<file path="src/rtl/load_exec_unit_pkg.sv">
// Shared definitions for the load execution unit: reservation-station tags,
// FSM state encoding and datapath width.
package load_exec_unit_pkg;

    localparam int XLEN  = 64;
    localparam int TAG_W = 4;

    typedef logic [TAG_W-1:0] tag_t;

    localparam tag_t TAG_NOTAG  = 4'd0;
    localparam tag_t TAG_ADD_1  = 4'd1;
    localparam tag_t TAG_ADD_2  = 4'd2;
    localparam tag_t TAG_ADD_3  = 4'd3;
    localparam tag_t TAG_MULT_1 = 4'd4;
    localparam tag_t TAG_MULT_2 = 4'd5;
    localparam tag_t TAG_LD_1   = 4'd6;
    localparam tag_t TAG_LD_2   = 4'd7;
    localparam tag_t TAG_LD_3   = 4'd8;
    localparam tag_t TAG_ST_1   = 4'd9;
    localparam tag_t TAG_ST_2   = 4'd10;

    typedef enum logic [2:0] {
        IDLE,
        AGEN,
        MEM_REQ,
        MEM_WAIT,
        CDB,
        FREE
    } le_state_t;

    // Round-robin pointer advance over the three station slots.
    function automatic logic [1:0] rr_next(input logic [1:0] slot);
        return (slot >= 2'd2) ? 2'd0 : slot + 2'd1;
    endfunction

endpackage

</file>
<file path="src/rtl/load_exec_unit_if.sv">
// Station query, memory, CDB and free-request signals of the load execution unit.
// The master modport is the unit itself; slave is the surrounding station/memory/CDB.
interface load_exec_unit_if #(
    parameter int XLEN = load_exec_unit_pkg::XLEN
);
    import load_exec_unit_pkg::*;

    logic [2:0]      ready_bus;
    logic            ld_aff_ready;
    logic [XLEN-1:0] ld_affinity_op;
    logic [XLEN-1:0] ld_affinity_offset;
    tag_t            query_tag;
    logic [XLEN-1:0] address;

    logic            mem_req_valid;
    logic [XLEN-1:0] mem_req_addr;
    logic            mem_req_ready;
    logic            mem_resp_valid;
    logic [XLEN-1:0] mem_resp_data;

    logic            cdb_req;
    logic            cdb_grant;
    tag_t            cdb_id_out;
    logic [XLEN-1:0] cdb_data_out;

    logic            free_tag_flag;
    tag_t            free_this_tag;
    logic            busy;

    modport master (
        input  ready_bus, ld_aff_ready, ld_affinity_op, ld_affinity_offset,
        input  mem_req_ready, mem_resp_valid, mem_resp_data, cdb_grant,
        output query_tag, address, mem_req_valid, mem_req_addr,
        output cdb_req, cdb_id_out, cdb_data_out,
        output free_tag_flag, free_this_tag, busy
    );

    modport slave (
        output ready_bus, ld_aff_ready, ld_affinity_op, ld_affinity_offset,
        output mem_req_ready, mem_resp_valid, mem_resp_data, cdb_grant,
        input  query_tag, address, mem_req_valid, mem_req_addr,
        input  cdb_req, cdb_id_out, cdb_data_out,
        input  free_tag_flag, free_this_tag, busy
    );

endinterface

</file>
<file path="src/rtl/load_exec_unit_ld_rr_picker.sv">
// Three-way round-robin selector: first ready slot at or after rr_ptr, wrapping.
// ready and grant are slot-indexed (bit 0 = slot 0).
module ld_rr_picker (
    input  logic [2:0] ready,
    input  logic [1:0] rr_ptr,
    output logic [2:0] grant,
    output logic       valid
);

    function automatic logic [1:0] wrap3(input logic [2:0] v);
        return (v >= 3'd3) ? 2'(v - 3'd3) : v[1:0];
    endfunction

    logic [1:0] cand;

    always_comb begin
        grant = '0;
        valid = 1'b0;
        cand  = '0;
        for (int k = 0; k < 3; k++) begin
            cand = wrap3({1'b0, rr_ptr} + 3'(k));
            if (!valid && ready[cand]) begin
                grant[cand] = 1'b1;
                valid       = 1'b1;
            end
        end
    end

endmodule

</file>
<file path="src/rtl/load_exec_unit.sv">
// Load execution unit: picks a ready load from the 3-entry station, computes its
// effective address, reads memory, broadcasts on the CDB and frees the entry.
//
// state    | meaning
// IDLE     | waiting for a ready slot; round-robin pick, query issued
// AGEN     | station answers the query; effective address formed or load dropped
// MEM_REQ  | read request held until memory accepts
// MEM_WAIT | waiting for read data
// CDB      | broadcast held until the arbiter grants
// FREE     | one-cycle free pulse back to the station
module load_exec_unit
    import load_exec_unit_pkg::*;
#(
    parameter int XLEN        = load_exec_unit_pkg::XLEN,
    parameter int LD_TAG_BASE = 6
) (
    input  logic              clk,
    input  logic              rst,
    load_exec_unit_if.master  bus
);

    le_state_t       state_q, state_d;
    logic [1:0]      rr_ptr_q, rr_ptr_d;
    tag_t            tag_q, tag_d;
    logic [XLEN-1:0] eff_q, eff_d;

    tag_t            query_tag_q, query_tag_d;
    logic [XLEN-1:0] address_q, address_d;
    logic            mem_valid_q, mem_valid_d;
    logic [XLEN-1:0] mem_addr_q, mem_addr_d;
    logic            cdb_req_q, cdb_req_d;
    tag_t            cdb_id_q, cdb_id_d;
    logic [XLEN-1:0] cdb_data_q, cdb_data_d;
    logic            free_flag_q, free_flag_d;
    tag_t            free_tag_q, free_tag_d;

    logic [2:0]      slot_ready;
    logic [2:0]      pick_grant;
    logic            pick_valid;
    logic [1:0]      pick_slot;
    logic [XLEN-1:0] eff_sum;

    // ready_bus is MSB-first by slot; the picker wants bit n = slot n.
    assign slot_ready = {bus.ready_bus[0], bus.ready_bus[1], bus.ready_bus[2]};
    assign eff_sum    = bus.ld_affinity_op + bus.ld_affinity_offset;

    ld_rr_picker u_picker (
        .ready  (slot_ready),
        .rr_ptr (rr_ptr_q),
        .grant  (pick_grant),
        .valid  (pick_valid)
    );

    always_comb begin
        pick_slot = 2'd0;
        if (pick_grant[1]) pick_slot = 2'd1;
        else if (pick_grant[2]) pick_slot = 2'd2;
    end

    always_ff @(posedge clk or posedge rst) begin
        if (rst) begin
            state_q     <= IDLE;
            rr_ptr_q    <= '0;
            tag_q       <= TAG_NOTAG;
            eff_q       <= '0;
            query_tag_q <= TAG_NOTAG;
            address_q   <= '0;
            mem_valid_q <= 1'b0;
            mem_addr_q  <= '0;
            cdb_req_q   <= 1'b0;
            cdb_id_q    <= TAG_NOTAG;
            cdb_data_q  <= '0;
            free_flag_q <= 1'b0;
            free_tag_q  <= TAG_NOTAG;
        end else begin
            state_q     <= state_d;
            rr_ptr_q    <= rr_ptr_d;
            tag_q       <= tag_d;
            eff_q       <= eff_d;
            query_tag_q <= query_tag_d;
            address_q   <= address_d;
            mem_valid_q <= mem_valid_d;
            mem_addr_q  <= mem_addr_d;
            cdb_req_q   <= cdb_req_d;
            cdb_id_q    <= cdb_id_d;
            cdb_data_q  <= cdb_data_d;
            free_flag_q <= free_flag_d;
            free_tag_q  <= free_tag_d;
        end
    end

    always_comb begin
        state_d     = state_q;
        rr_ptr_d    = rr_ptr_q;
        tag_d       = tag_q;
        eff_d       = eff_q;
        query_tag_d = query_tag_q;
        address_d   = address_q;
        mem_valid_d = mem_valid_q;
        mem_addr_d  = mem_addr_q;
        cdb_req_d   = cdb_req_q;
        cdb_id_d    = cdb_id_q;
        cdb_data_d  = cdb_data_q;
        free_flag_d = free_flag_q;
        free_tag_d  = free_tag_q;

        case (state_q)
            IDLE: begin
                if (pick_valid) begin
                    tag_d       = tag_t'(LD_TAG_BASE) + tag_t'(pick_slot);
                    query_tag_d = tag_t'(LD_TAG_BASE) + tag_t'(pick_slot);
                    rr_ptr_d    = rr_next(pick_slot);
                    state_d     = AGEN;
                end
            end
            AGEN: begin
                query_tag_d = TAG_NOTAG;
                if (bus.ld_aff_ready) begin
                    eff_d       = eff_sum;
                    address_d   = eff_sum;
                    mem_valid_d = 1'b1;
                    mem_addr_d  = eff_sum;
                    state_d     = MEM_REQ;
                end else begin
                    state_d = IDLE;
                end
            end
            MEM_REQ: begin
                mem_addr_d = eff_q;
                if (bus.mem_req_ready) begin
                    mem_valid_d = 1'b0;
                    state_d     = MEM_WAIT;
                end
            end
            MEM_WAIT: begin
                if (bus.mem_resp_valid) begin
                    cdb_req_d  = 1'b1;
                    cdb_id_d   = tag_q;
                    cdb_data_d = bus.mem_resp_data;
                    state_d    = CDB;
                end
            end
            CDB: begin
                if (bus.cdb_grant) begin
                    cdb_req_d   = 1'b0;
                    cdb_id_d    = TAG_NOTAG;
                    free_flag_d = 1'b1;
                    free_tag_d  = tag_q;
                    state_d     = FREE;
                end
            end
            FREE: begin
                free_flag_d = 1'b0;
                free_tag_d  = TAG_NOTAG;
                state_d     = IDLE;
            end
            default: state_d = IDLE;
        endcase
    end

    assign bus.query_tag     = query_tag_q;
    assign bus.address       = address_q;
    assign bus.mem_req_valid = mem_valid_q;
    assign bus.mem_req_addr  = mem_addr_q;
    assign bus.cdb_req       = cdb_req_q;
    assign bus.cdb_id_out    = cdb_id_q;
    assign bus.cdb_data_out  = cdb_data_q;
    assign bus.free_tag_flag = free_flag_q;
    assign bus.free_this_tag = free_tag_q;
    assign bus.busy          = (state_q != IDLE);

endmodule

</file>
<file path="src/flat_wrapper.sv">
// flat-port wrapper written by rule: the top's interface ports become plain ports
module load_exec_unit_flat import load_exec_unit_pkg::*;
#(
    parameter int XLEN        = load_exec_unit_pkg::XLEN,
    parameter int LD_TAG_BASE = 6
)
  (clk, rst, bus_ready_bus, bus_ld_aff_ready, bus_ld_affinity_op, bus_ld_affinity_offset, bus_mem_req_ready, bus_mem_resp_valid, bus_mem_resp_data, bus_cdb_grant, bus_query_tag, bus_address, bus_mem_req_valid, bus_mem_req_addr, bus_cdb_req, bus_cdb_id_out, bus_cdb_data_out, bus_free_tag_flag, bus_free_this_tag, bus_busy);
  load_exec_unit_if #(.XLEN(XLEN)) bus_i ();
  input  logic clk;
  input  logic rst;
  input wire logic [$bits(bus_i.ready_bus)-1:0] bus_ready_bus;
  input wire logic [$bits(bus_i.ld_aff_ready)-1:0] bus_ld_aff_ready;
  input wire logic [$bits(bus_i.ld_affinity_op)-1:0] bus_ld_affinity_op;
  input wire logic [$bits(bus_i.ld_affinity_offset)-1:0] bus_ld_affinity_offset;
  input wire logic [$bits(bus_i.mem_req_ready)-1:0] bus_mem_req_ready;
  input wire logic [$bits(bus_i.mem_resp_valid)-1:0] bus_mem_resp_valid;
  input wire logic [$bits(bus_i.mem_resp_data)-1:0] bus_mem_resp_data;
  input wire logic [$bits(bus_i.cdb_grant)-1:0] bus_cdb_grant;
  output wire logic [$bits(bus_i.query_tag)-1:0] bus_query_tag;
  output wire logic [$bits(bus_i.address)-1:0] bus_address;
  output wire logic [$bits(bus_i.mem_req_valid)-1:0] bus_mem_req_valid;
  output wire logic [$bits(bus_i.mem_req_addr)-1:0] bus_mem_req_addr;
  output wire logic [$bits(bus_i.cdb_req)-1:0] bus_cdb_req;
  output wire logic [$bits(bus_i.cdb_id_out)-1:0] bus_cdb_id_out;
  output wire logic [$bits(bus_i.cdb_data_out)-1:0] bus_cdb_data_out;
  output wire logic [$bits(bus_i.free_tag_flag)-1:0] bus_free_tag_flag;
  output wire logic [$bits(bus_i.free_this_tag)-1:0] bus_free_this_tag;
  output wire logic [$bits(bus_i.busy)-1:0] bus_busy;
  assign bus_i.ready_bus = bus_ready_bus;
  assign bus_i.ld_aff_ready = bus_ld_aff_ready;
  assign bus_i.ld_affinity_op = bus_ld_affinity_op;
  assign bus_i.ld_affinity_offset = bus_ld_affinity_offset;
  assign bus_i.mem_req_ready = bus_mem_req_ready;
  assign bus_i.mem_resp_valid = bus_mem_resp_valid;
  assign bus_i.mem_resp_data = bus_mem_resp_data;
  assign bus_i.cdb_grant = bus_cdb_grant;
  assign bus_query_tag = bus_i.query_tag;
  assign bus_address = bus_i.address;
  assign bus_mem_req_valid = bus_i.mem_req_valid;
  assign bus_mem_req_addr = bus_i.mem_req_addr;
  assign bus_cdb_req = bus_i.cdb_req;
  assign bus_cdb_id_out = bus_i.cdb_id_out;
  assign bus_cdb_data_out = bus_i.cdb_data_out;
  assign bus_free_tag_flag = bus_i.free_tag_flag;
  assign bus_free_this_tag = bus_i.free_this_tag;
  assign bus_busy = bus_i.busy;
  load_exec_unit #(.XLEN(XLEN), .LD_TAG_BASE(LD_TAG_BASE)) u_core (.clk(clk), .rst(rst), .bus(bus_i));
endmodule
</file>
<file path="config.mk">
export PLATFORM = asap7
export DESIGN_NAME = load_exec_unit_flat
export DESIGN_NICKNAME = d
export VERILOG_FILES = /design/src/rtl/load_exec_unit_pkg.sv /design/src/rtl/load_exec_unit_if.sv /design/src/rtl/load_exec_unit_ld_rr_picker.sv /design/src/rtl/load_exec_unit.sv /design/src/flat_wrapper.sv
export SDC_FILE = /design/constraint.sdc
export NUM_CORES = 1
export LEC_CHECK = 0
export BUFFER_PORTS_ARGS = -buffer_cell BUFx2_ASAP7_75t_R
export CAP_MARGIN = 10
export CORE_ASPECT_RATIO = 1.25
export CORE_MARGIN = 1
export CORE_UTILIZATION = 50
export CORNER = TC
export DETAILED_ROUTE_END_ITERATION = 8
export PLACE_DENSITY = 0.86
export SYNTH_ARGS = -nofsm -noshare
export SYNTH_HDL_FRONTEND = slang
export SYNTH_SLANG_ARGS = --single-unit
</file>
<file path="constraint.sdc">
# times in ps, capacitances in fF
create_clock -name clk -period 690 [get_ports clk]
set_input_delay 103.5 -clock clk [delete_from_list [all_inputs] [get_ports clk]]
set_output_delay 103.5 -clock clk [all_outputs]
set_load 2 [all_outputs]
</file>
; ---- Word level (Yosys, flattened, before mapping)
; Index checks and enable logic that the tools add are counted.
; W data, S select, Z words.
[classes]
add_sub_neg = 8
n_lt_le_gt_ge = 10
n_eq_ne = 10
mux = 47
bitwise_logic = 2
reduce_logical = 22
[op_table]
columns = cell, count
row1 = $pmux W64 S2, 1
row2 = $add A64 B64 Y64, 1
row3 = $mux W64, 1
row4 = $pmux W4 S2, 3
row5 = $mux W3, 7
row6 = $mux W4, 4
row7 = $pmux W3 S5, 1
row8 = $mux W1, 14
row9 = $mux W2, 7
row10 = $reduce_and A2 Y1, 6
row11 = $lt A2 B3 Y1 const B, 3
row12 = $ne A2 B2 Y1 const B, 4
row13 = $reduce_bool A2 Y1, 4
row14 = $bmux W1 S2, 3
row15 = $demux W1 S2, 3
row16 = $eq A3 B2 Y1 const B, 2
row17 = $eq A3 B3 Y1 const B, 2
row18 = $ge A2 B1 Y1 const B, 3
row19 = $ge A3 B2 Y1 const B, 2
row20 = $or A3 B3 Y3, 2
row21 = $pmux W1 S2, 3
row22 = $reduce_and A3 Y1, 2
row23 = $sub A2 B2 Y2 const B, 3
row24 = $logic_and A1 B1 Y1, 5
row25 = 11 further kinds, 13
[word_totals]
ff_bits = 216
word_cells = 111

; ---- Longest topological paths before layout
; Gate-level depths: netlist (run 1).
[depth]
word_depth = 16
depth_mapped = 10
ltp_nobuf = 10

; ---- By module
; A second synthesis (run 1) with hierarchy kept.
[unflattened]
hier_cells = 1630
area_unflattened_um2 = 215.536
[by_module_without_submodules]
columns = mod, n_inst, cells_each, area_per_inst_um2
row1 = load_exec_unit, 1, 1617, 214.311
row2 = ld_rr_picker, 1, 13, 1.225

; ---- Least setup slack after synthesis (run 1)
; OpenSTA, ideal clock, no wires.
[synth_path]
path_type = in2reg
startpoint = input bus_ld_affinity_op[10]
endpoint = register u_core.address_q[61], in the netlist u_core.bus.address[61]
setup_time_ps = 18.8
arrival_ps = 395.8
path_slack_ps = 275.4
path_stages = 10
n_path_buf = 1
cell_sequence = BUFx3 XOR2x2 AND4x1 OA211x2 OR3x1 AO21x1 AO221x1 AO21x1 XOR2x2 OA21x2
[synth_between]
elab_chain_cells = 1
[synth_rtl]
columns = item, line
row1 = "start, declared", flat_wrapper.sv:13  ; input wire logic [$bits(bus_i.ld_affinity_op)-1:0] bus_ld_affinity_op;
row2 = $add A64 B64 Y64, load_exec_unit.sv:45  ; assign eff_sum = bus.ld_affinity_op + bus.ld_affinity_offset;
row3 = "end signal, assigned", load_exec_unit.sv:81  ; address_q <= address_d;
row4 = "end, declared", load_exec_unit.sv:28  ; logic [XLEN-1:0] address_q, address_d;
; Every way passes these cells.
; A chain may end at the register's enable or synchronous reset.

; ---- Worst setup path after layout (run 1)
[layout_path]
startpoint = register u_core.state_q[0]
endpoint = register u_core.mem_addr_q[32], in the netlist u_core.bus.mem_req_addr[32]
[layout_between]
elab_chain_cells = 3
word_cells_on_any_way = 6
cone_classes = eq/ne (3) / mux (1) / reduce/logical (2)
[layout_rtl]
columns = item, line
row1 = "start, declared", load_exec_unit.sv:22  ; le_state_t state_q, state_d;
row2 = "start signal, assigned", load_exec_unit.sv:76  ; state_q <= state_d;
row3 = $eq A3 B1 Y1 / $eq A3 B2 Y1 (equally long branches), load_exec_unit.sv:107  ; case (state_q)
row4 = $ne A2 B2 Y1 (no line) / $reduce_bool A2 Y1 (equally long branches), n/a
row5 = $reduce_and A2 Y1 (no line), n/a
row6 = "end signal, assigned", load_exec_unit.sv:83  ; mem_addr_q <= mem_addr_d;
row7 = "end, declared", load_exec_unit.sv:30  ; logic [XLEN-1:0] mem_addr_q, mem_addr_d;
; Several ways; a longest one is shown, not always the timed one.

==> metrics.txt, run 1 <==
first-pass GRT wire length 8.70 mm; reg2reg setup slack 223 ps; largest delay contributor family on the critical path simple AND/OR/NAND/NOR gates; compound-gate portion of the synthesized area 27.1%; Clock Sinks 211; Worst path depth 7; synth top area cells DFFASRHQNx1 36%, AO21x1 7.8%, AND2x2 6.7%; Post-DP Area 263 um2; H-tree depth 1; final setup fails 0; Reg clk slew, reported paths 18 ps; actual slew at the worst max-slew pin 260 ps; core area 441 um2; area share of and/or/nand/nor cells after synthesis 18.5%; period utilization 67.6%; worst flop-to-flop path endpoint u_core.bus.mem_req_addr[32]$_DFFE_PP0P_; largest net degree at the start of global routing 111; chip height 25.6 um; Sw Pwr 882 uW; DP HPWL 4.74 mm; nets 2460; wl on M2 1.78 mm; Total Power 2.22 mW; Critical-path top delay cell NAND2x1; total track usage 12.6%; synthesis-stage register bit count 211; CP dominant cell by count BUFx6f; Crit. End Element flop; Max IR drop VDD 0.00281 V; M3 Routed Length 2.90 mm; power share of the clock group 11.8%; Clk Latency, worst-skew pair 80 ps; wire per inst 2.36 um; hold-fix buffers at CTS 0; status finished clean; clock skew 5.99 ps; Yosys cell types 42; commonest non-fill, non-tap cell in the layout BUFx2; synthesized area per cell 0.133 um2; initial DRC count 370; Critical R2R Launch u_core.state_q[0]$_DFFE_PP0P_; CTS tree built; CP Data Arrival Time 539 ps; Adder-Cell Fraction of Synth Area 2.75%; P_int 1.34 mW; port buffer count 408; Routed WL 5.76 mm; XOR/XNOR Fraction of Synth Area 8.97%; max-slew violation count 0; DR vias/cell 7.33; Seq pwr share 34.6%; area of the mapped netlist 222 um2; ys flop type DFFASRHQNx1; fin util 60.7%; path depth of the worst reg2reg path 7; vias in the first global route 16.6k; number of I/O pins 409; commonest cells after routing, fill and taps aside 408 x BUFx2, 236 x INVx1, 211 x DFFASRHQNx1, 211 x TIEHIx1, 199 x AO21x1; Fin. Hold Viols 0; f_max 2140 MHz; Filler cells 2231; # diodes 0; Syn-to-layout area delta 20.6%; worst path bufs/invs 3; worst path required time 762 ps; Yosys top cell area share 36.0%; die area 533 um2; standard-cell rows 87; M4 WL post-DR 819 um; post-cts sizing count 0; DR DRC count 0; clk buf depth 3; Congestion Overflow GR 0; initial core utilization 50.3%; combinational share of power 53.5%; largest family of logic cells by synthesized area compound AO/OA/AOI/OAI gates; Vias 17.9k; dominant cell type by area after synthesis DFFASRHQNx1; fraction of registers with async set/reset 100%; crit path launch type flop; Slew Limit Headroom 18.9%; Pwr per Cell Area 8280 nW/um2; RSZ-0062 raised after global routing no; worst path cell trace INVx1 > OR3x1 > BUFx6f > NAND2x1 > BUFx6f > OAI22x1 > AO21x1; Period minus WS final 467 ps; gp weighted congestion 0.646; Worst Setup SP u_core.state_q[0]$_DFFE_PP0P_; total CTS buffers 13; Hold Path Class in -> async; crit path max fanout 59; DR pass1 iterations 4; Seq/Total Area, Yosys 36.0%; post-synthesis cell count 1672; post-CTS setup buffers 0; share of post-route cells with drive strength above 1 43.6%; switching fraction of total power 39.7%; leakage power 187 nW; maxcap violations 0; post-route ant nets 0; cell area after layout 268 um2; Die Wd 20.9 um; setup TNS 0 ps; Ys Warns 1; Clk Tree Root Cell BUFx8; Min Hold Slack 38.3 ps; crit path kind reg -> reg; Largest stage delay, worst path 108 ps
synthesized netlist by cell type, types with 23 or more instances:
cell type and number:
AND2x2 169, INVx1 237, MAJx2 45, BUFx2 56
AO21x1 199, AND4x1 28, OR2x2 29, OAI22x1 56
OA211x2 23, AOI21x1 32, NAND2x1 133, OA21x2 135
DFFASRHQNx1 211, AND3x1 48, XNOR2x2 41, XOR2x2 80
worst register-to-register path: stages (launching register included):
cell	delay [ps]
DFFASRHQNx1	91
INVx1	37
OR3x1	40
BUFx6f	35
NAND2x1	129
BUFx6f	59
OAI22x1	41
AO21x1	29
area by class of cell:
class	count	area [um2]	area share [%]
well taps	174	5.07	1.89
flip-flops and latches	211	80.0	29.8
inverters	237	10.4	3.88
repair buffers	420	31.2	11.6
clock buffers	16	4.29	1.60
tie cells	211	9.23	3.44
clock inverters	5	0.452	0.169
multi-input cells	1164	127	47.5
logic make-up (layout without fill, tap and decap cells):
family / Yosys count / in the layout
AOI/OAI and AO/OA: 537 / 537
xor gates and xnor gates: 124 / 124
adders and majority gates: 46 / 46
buffers and inverters: 296 / 678
DFF: 211 / 211
other: 1 / 211
and+or+nand+nor: 457 / 457
power by group through the flow:
| stage | combinational (mW) | clock, mW | sequential (mW) |
|---|---|---|---|
| floorplan | 0.881 | 0 | 0.757 |
| global placement | 1.17 | 0 | 0.772 |
| detailed placement | 1.18 | 0 | 0.777 |
| CTS | 1.19 | 0.264 | 0.769 |
| global route | 1.24 | 0.274 | 0.779 |
| finish | 1.19 | 0.262 | 0.769 |
flip-flops by register name, summed over array words and instances, names as in the netlist, 2 cells and up:
register,count
u_core.bus.free_this_tag,3
u_core.state_q,3
u_core.bus.address,64
u_core.bus.cdb_id_out,3
u_core.bus.query_tag,3
u_core.rr_ptr_q,2
u_core.bus.mem_req_addr,64
u_core.bus.cdb_data_out,64
u_core.tag_q,2
worst max-delay path by stage:
stage	end	slack (ps)
floorplan	u_core.bus.address[0]$_DFFE_PP0P_	7
global placement	u_core.bus.address[61]$_DFFE_PP0P_	228
detailed placement	u_core.bus.address[61]$_DFFE_PP0P_	226
CTS	u_core.bus.mem_req_addr[5]$_DFFE_PP0P_	233
global route	u_core.bus.mem_req_addr[29]$_DFFE_PP0P_	201
finish	u_core.bus.mem_req_addr[32]$_DFFE_PP0P_	223
stage by stage:
step,setup WS [ps],instances
3_5_place_dp,226,2417
5_1_grt,201,2438
3_3_place_gp,228,2417
2_1_floorplan,7.31,1882
4_1_cts,233,2438
6_report,223,2438
per-layer routing:
layer | GRT usage [%] | vias up | part of all wire [%]
M5 | 3.41 | 2 | 4.4
M3 | 27.3 | 1423 | 50
M7 | 0 | - | 0.017
M1 | - | 6600 | -
M6 | 0 | 2 | 0
M4 | 4.04 | 242 | 14
M2 | 26.5 | 9600 | 31
No activity file was read; power rests on OpenSTA's default activity.
==> run 2, diff against run 1 <==
==> constraint.sdc (replaced) <==
# times in ps, capacitances in fF
create_clock -name clk -period 390 [get_ports clk]
set_input_delay 58.5 -clock clk [delete_from_list [all_inputs] [get_ports clk]]
set_output_delay 58.5 -clock clk [all_outputs]
set_load 2 [all_outputs]
==> run 2 against run 1 <==
Compared with the run above:
- utilization up 2.2 points
- register-to-register slack worse by 190 ps
- global-route usage up 0.38 points
- clock skew up 4.5 ps
- clock power up 78%
- largest cell class unchanged
- via count up 3.3%
- count of clock-buffer cells in the layout up 2
- sequential share of layout area down 1.1 points
- non-clock buffer count up 119
- worst hold slack worse by 34 ps
- wire length up 3.9%
==> metrics.txt, run 2 (synthesized netlist as in run 1, its figures left out) <==
Crit. End Element flop; worst path required time 455 ps (-307 ps); Max IR drop VDD 0.00553 V (+97%); Syn-to-layout area delta 25.1%; RSZ-0062 raised after global routing no; post-CTS setup buffers 0 (unchanged); CP Data Arrival Time 421 ps (-118 ps); vias in the first global route 17.0k (+2.3%); setup ws final 33.6 ps (-190 ps); Clk Latency, worst-skew pair 84 ps (+4 ps); Total Power 3.98 mW (+79%); Clock Sinks 211 (unchanged); standard-cell rows 87 (unchanged); commonest non-fill, non-tap cell in the layout BUFx2; post-route ant nets 0 (unchanged); H-tree depth 1 (unchanged); crit path kind reg -> reg; initial core utilization 50.3% (unchanged); Hold Path Class in -> reg; commonest cells after routing, fill and taps aside 474 x BUFx2, 236 x INVx1, 211 x DFFASRHQNx1, 211 x TIEHIx1, 199 x AO21x1; worst path cell trace INVx1 > OR4x1 > BUFx10 > BUFx6f > NAND2x1 > OA21x2; DP HPWL 4.89 mm (+3.2%); maxcap violations 0 (unchanged); clock skew 10.5 ps (+4.48 ps); Reg clk slew, reported paths 16 ps (-2 ps); largest net degree at the start of global routing 81 (-27%); total CTS buffers 13 (unchanged); Largest stage delay, worst path 80 ps (-27 ps); period utilization 91.4% (+24 points); fin util 63.0% (+2.2 points); setup TNS 0 ps (unchanged); Period minus WS final 356 ps (-110 ps); total track usage 13.0% (+0.38 points); Congestion Overflow GR 0 (unchanged); gp weighted congestion 0.617 (-4.5%); f_max 2810 MHz (+31%); Fin. Hold Viols 0 (unchanged); core area 441 um2 (unchanged); Filler cells 2147 (-3.8%); Setup Slack @ Placement -15.5 ps (-242 ps); crit path max fanout 80 (+36%); chip height 25.6 um (unchanged); DR vias/cell 7.22 (-1.5%); Clk Tree Root Cell BUFx8; DR DRC count 0 (unchanged); DR pass1 iterations 5 (+1); max-slew violation count 0 (unchanged); wire per inst 2.34 um (-0.87%); clk buf depth 3 (unchanged); Critical-path top delay cell DFFASRHQNx1; status finished clean; final setup fails 0 (unchanged); die area 533 um2 (unchanged); Routed WL 5.99 mm (+3.9%); actual slew at the worst max-slew pin 158 ps (-101 ps); Pwr per Cell Area 14300 nW/um2 (+73%); Die Wd 20.9 um (unchanged); Slew Limit Headroom 50.5% (+32 points); number of I/O pins 409 (unchanged); nets 2579 (+4.8%); crit path launch type flop; first-pass GRT wire length 8.95 mm (+2.9%); share of post-route cells with drive strength above 1 46.3% (+2.8 points); # diodes 0 (unchanged); leakage power 199 nW (+6.4%); initial DRC count 349 (-5.7%); CTS tree built; port buffer count 408 (unchanged); Vias 18.5k (+3.3%)
==> run 2: routing by layer <==
metal / up-vias / wire (um) / share of wire, % / track usage (%)
M1: 6836 / - / - / -
M2: 9874 / 1780 / 30 / 27.3
M3: 1513 / 3060 / 51 / 28.0
M4: 235 / 905 / 15 / 4.46
M5: 0 / 243 / 4.1 / 3.29
M6: 0 / 0 / 0 / 0
M7: - / 0 / 0 / 0
==> run 2: final timing paths <==
kind,startpoint,end,slack (ps),cells after the start
worst max-delay path,u_core.state_q[2]$_DFFE_PP0P_,u_core.bus.address[31]$_DFFE_PP0P_,34,6
worst min-delay path,bus_mem_resp_data[36],u_core.bus.cdb_data_out[36]$_DFFE_PP0P_,4,2
worst max register to register,u_core.state_q[2]$_DFFE_PP0P_,u_core.bus.address[31]$_DFFE_PP0P_,34,6
worst min register to register,u_core.bus.cdb_req$_DFFE_PP0P_,u_core.bus.cdb_req$_DFFE_PP0P_,57,1
max in group asynchronous,rst,u_core.bus.mem_req_addr[45]$_DFFE_PP0P_,254,4
min in group asynchronous,rst,u_core.bus.address[57]$_DFFE_PP0P_,18,3
==> run 2: final cells by class <==
cell class,count,area [um2],area share (%)
multi-input cells,1164,127,45.8
flip-flops and latches,211,80.0,28.8
repair buffers,539,41.1,14.8
inverters,237,10.4,3.75
tie cells,211,9.23,3.32
well taps,174,5.07,1.83
clock buffers,18,4.53,1.63
clock inverters,2,0.233,0.0839
==> run 2: where the power goes <==
group          leakage (nW)  internal (mW)  switching, mW
sequential             38.3           1.10          0.258
clock                  7.23          0.245          0.221
combinational           153           1.06           1.10
total                   199           2.41           1.58
==> run 2: critical path, delay by kind of cell (launching register included) <==
kind / cells / cell delay [ps]
buffers and inverters: 3 / 127
flip-flops: 1 / 80
AND/OR/NAND/NOR: 2 / 69
AO/OA/AOI/OAI: 1 / 24
==> run 2: per-stage QoR <==
| step | hold WS (ps) | instance area [um2] | instances |
|---|---|---|---|
| floorplan | 54.7 | 231 | 1882 |
| global placement | 56.9 | 268 | 2471 |
| detailed placement | 57.1 | 268 | 2471 |
| CTS | 0.0280 | 276 | 2524 |
| global route | 0.0719 | 278 | 2556 |
| finish | 4.04 | 278 | 2556 |
==> run 2: repair_timing <==
| action | 4_1_cts | 5_1_grt |
|---|---|---|
| hold buffers | 33 | 32 |
| hold endpoints to repair | 33 | 32 |
| resized for setup | 0 | 0 |
==> run 3, diff against run 2 <==
--- a/config.mk
+++ b/config.mk
@@ -7,7 +7,6 @@
 export LEC_CHECK = 0
 export BUFFER_PORTS_ARGS = -buffer_cell BUFx2_ASAP7_75t_R
 export CAP_MARGIN = 10
-export CORE_ASPECT_RATIO = 1.25
 export CORE_MARGIN = 1
 export CORE_UTILIZATION = 50
 export CORNER = TC
@@ -15,4 +14,6 @@
 export PLACE_DENSITY = 0.86
 export SYNTH_ARGS = -nofsm -noshare
 export SYNTH_HDL_FRONTEND = slang
+export SYNTH_HIERARCHICAL = 1
+export SYNTH_MINIMUM_KEEP_SIZE = 0
 export SYNTH_SLANG_ARGS = --single-unit
==> run 3 against run 2 <==
Compared with the run above:
- largest power group unchanged
- final area about the same
- fmax down 4.1%
- die area down 3.0%
- global-route usage up 1.5 points
- highest routed layer unchanged
==> metrics.txt, run 3 <==
chip height 22.7 um (-11%); Clock Sinks 211 (unchanged); post-CTS setup buffers 0 (unchanged); die area 517 um2 (-3.0%); Hold Path Class in -> reg; f_max 2690 MHz (-4.1%); Slew Limit Headroom 25.7% (-25 points); initial core utilization 50.7% (+0.36 points); clk buf depth 3 (unchanged); max-slew violation count 0 (unchanged); gp weighted congestion 0.626 (+1.5%); status finished clean; post-synthesis cell count 1626 (-2.8%); commonest non-fill, non-tap cell in the layout BUFx2; share of post-route cells with drive strength above 1 49.2% (+2.9 points); first-pass GRT wire length 9.58 mm (+7.1%); Seq pwr share 30.6% (-3.6 points); port buffer count 408 (unchanged); standard-cell rows 76 (-13%); Vias 19.4k (+5.4%); power share of the clock group 12.8% (+1.1 points); core area 424 um2 (-3.9%); largest net degree at the start of global routing 93 (+15%); Period minus WS final 372 ps (+15.2 ps); DP HPWL 4.87 mm (-0.32%); H-tree depth 1 (unchanged); CTS tree built; Crit. End Element primary output; synthesized area per cell 0.132 um2 (-0.43%); Routed WL 6.41 mm (+7.1%); worst path required time 332 ps (-123 ps); leakage power 200 nW (+0.44%); DR vias/cell 7.51 (+4.0%); crit path kind reg -> out; total CTS buffers 25 (+12); Fin. Hold Viols 0 (unchanged); Clk Latency, worst-skew pair 100 ps (+16 ps); post-route ant nets 0 (unchanged); actual slew at the worst max-slew pin 238 ps (+79.3 ps); Max IR drop VDD 0.00711 V (+29%); switching fraction of total power 38.6% (-1.0 points); crit path max fanout 57 (-29%); final setup fails 0 (unchanged); combinational share of power 56.6% (+2.5 points); crit path launch type flop; Sw Pwr 1.59 mW (+0.98%); total track usage 14.5% (+1.5 points); nets 2623 (+1.7%); initial DRC count 671 (+92%); period utilization 95.3% (+3.9 points); RSZ-0062 raised after global routing no; CP Data Arrival Time 313 ps (-108 ps); clock skew 6.65 ps (-3.82 ps); commonest cells after routing, fill and taps aside 551 x BUFx2, 265 x AO21x1, 228 x INVx1; Ys Warns 34 (+33); Filler cells 1997 (-7.0%); DR pass1 iterations 4 (-1); Min Hold Slack 7.32 ps (+3.27 ps); Clk Tree Root Cell BUFx4; P_int 2.53 mW (+5.3%); number of I/O pins 409 (unchanged); vias in the first global route 17.8k (+4.7%); # diodes 0 (unchanged); Congestion Overflow GR 0 (unchanged); area of the mapped netlist 215 um2 (-3.2%); wire per inst 2.47 um (+5.7%); Syn-to-layout area delta 29.1%; maxcap violations 0 (unchanged); DR DRC count 0 (unchanged); Pwr per Cell Area 14900 nW/um2 (+3.7%); Die Wd 22.7 um (+9.1%); Total Power 4.13 mW (+3.6%); Reg clk slew, reported paths 16 ps (about the same)
## run 3: worst paths after layout
kind	startpoint	to	slack (ps)	depth (start not counted)
min in group asynchronous	rst	u_core/bus.address[4]$_DFFE_PP0P_	17	4
min reg2reg	u_core/bus.address[61]$_DFFE_PP0P_	u_core/bus.address[61]$_DFFE_PP0P_	57	1
max in group asynchronous	rst	u_core/bus.mem_req_addr[46]$_DFFE_PP0P_	203	5
max reg2reg	u_core/state_q[1]$_DFFE_PP0P_	u_core/bus.cdb_data_out[38]$_DFFE_PP0P_	40	5
min	bus_ready_bus[0]	u_core/rr_ptr_q[0]$_DFFE_PP0P_	7	4
max	u_core/state_q[0]$_DFFE_PP0P_	bus_busy	18	4
## run 3: stage by stage
stage | area, um2 | cells | utilization (%) | setup TNS [ps] | setup slack [ps]
after floorplan | 224 | 1836 | - | 0 | 1.31
after global placement | 262 | 2413 | 61.7 | -1146 | -31.8
after detailed placement | 262 | 2413 | 61.7 | -1450 | -35.9
after CTS | 278 | 2589 | 65.4 | 0 | 5.73
after global routing | 278 | 2590 | 65.4 | 0 | 4.71
final | 278 | 2590 | 65.4 | 0 | 18.4
## run 3: final cells by class
type	instances	area (um2)	share of cell area (%)
Tie cell	211	9.23	3.32
Sequential cell	211	80.0	28.8
Tap cell	152	4.43	1.60
Inverter	230	10.1	3.65
Clock inverter	2	0.160	0.0577
Clock buffer	42	6.17	2.22
Timing Repair Buffer	626	47.5	17.1
Multi-Input combinational cell	1116	120	43.2
## run 3: per-layer routing
| layer | wire length (um) | track usage, % | part of all wire [%] | vias to the layer above |
|---|---|---|---|---|
| M7 | 0 | 0 | 0 | - |
| M6 | 0 | 0 | 0 | 0 |
| M5 | 300 | 3.88 | 4.7 | 0 |
| M4 | 1080 | 5.09 | 17 | 280 |
| M3 | 3140 | 30.4 | 49 | 2009 |
| M2 | 1890 | 31.4 | 30 | 10200 |
| M1 | - | - | - | 6959 |
## run 3: critical path, stage by stage, from the launching register on
cell	delay [ps]
DFFASRHQNx1	65
BUFx5	57
AND3x1	48
INVx1	16
BUFx2	25
## run 3: timing repair
action | in CTS | in global routing
pin swaps | 0 | 0
hold buffers | 132 | 1
gates resized for setup | 1 | 2
endpoints found under the hold margin | 90 | 10
setup endpoints to repair | 1 | 1
## run 3: power groups by stage
stage	registers, mW	clock network [mW]	logic (mW)
floorplan	1.25	0	1.67
global placement	1.26	0	2.25
detailed placement	1.27	0	2.28
CTS	1.26	0.526	2.31
global route	1.27	0.550	2.42
finish	1.26	0.529	2.34
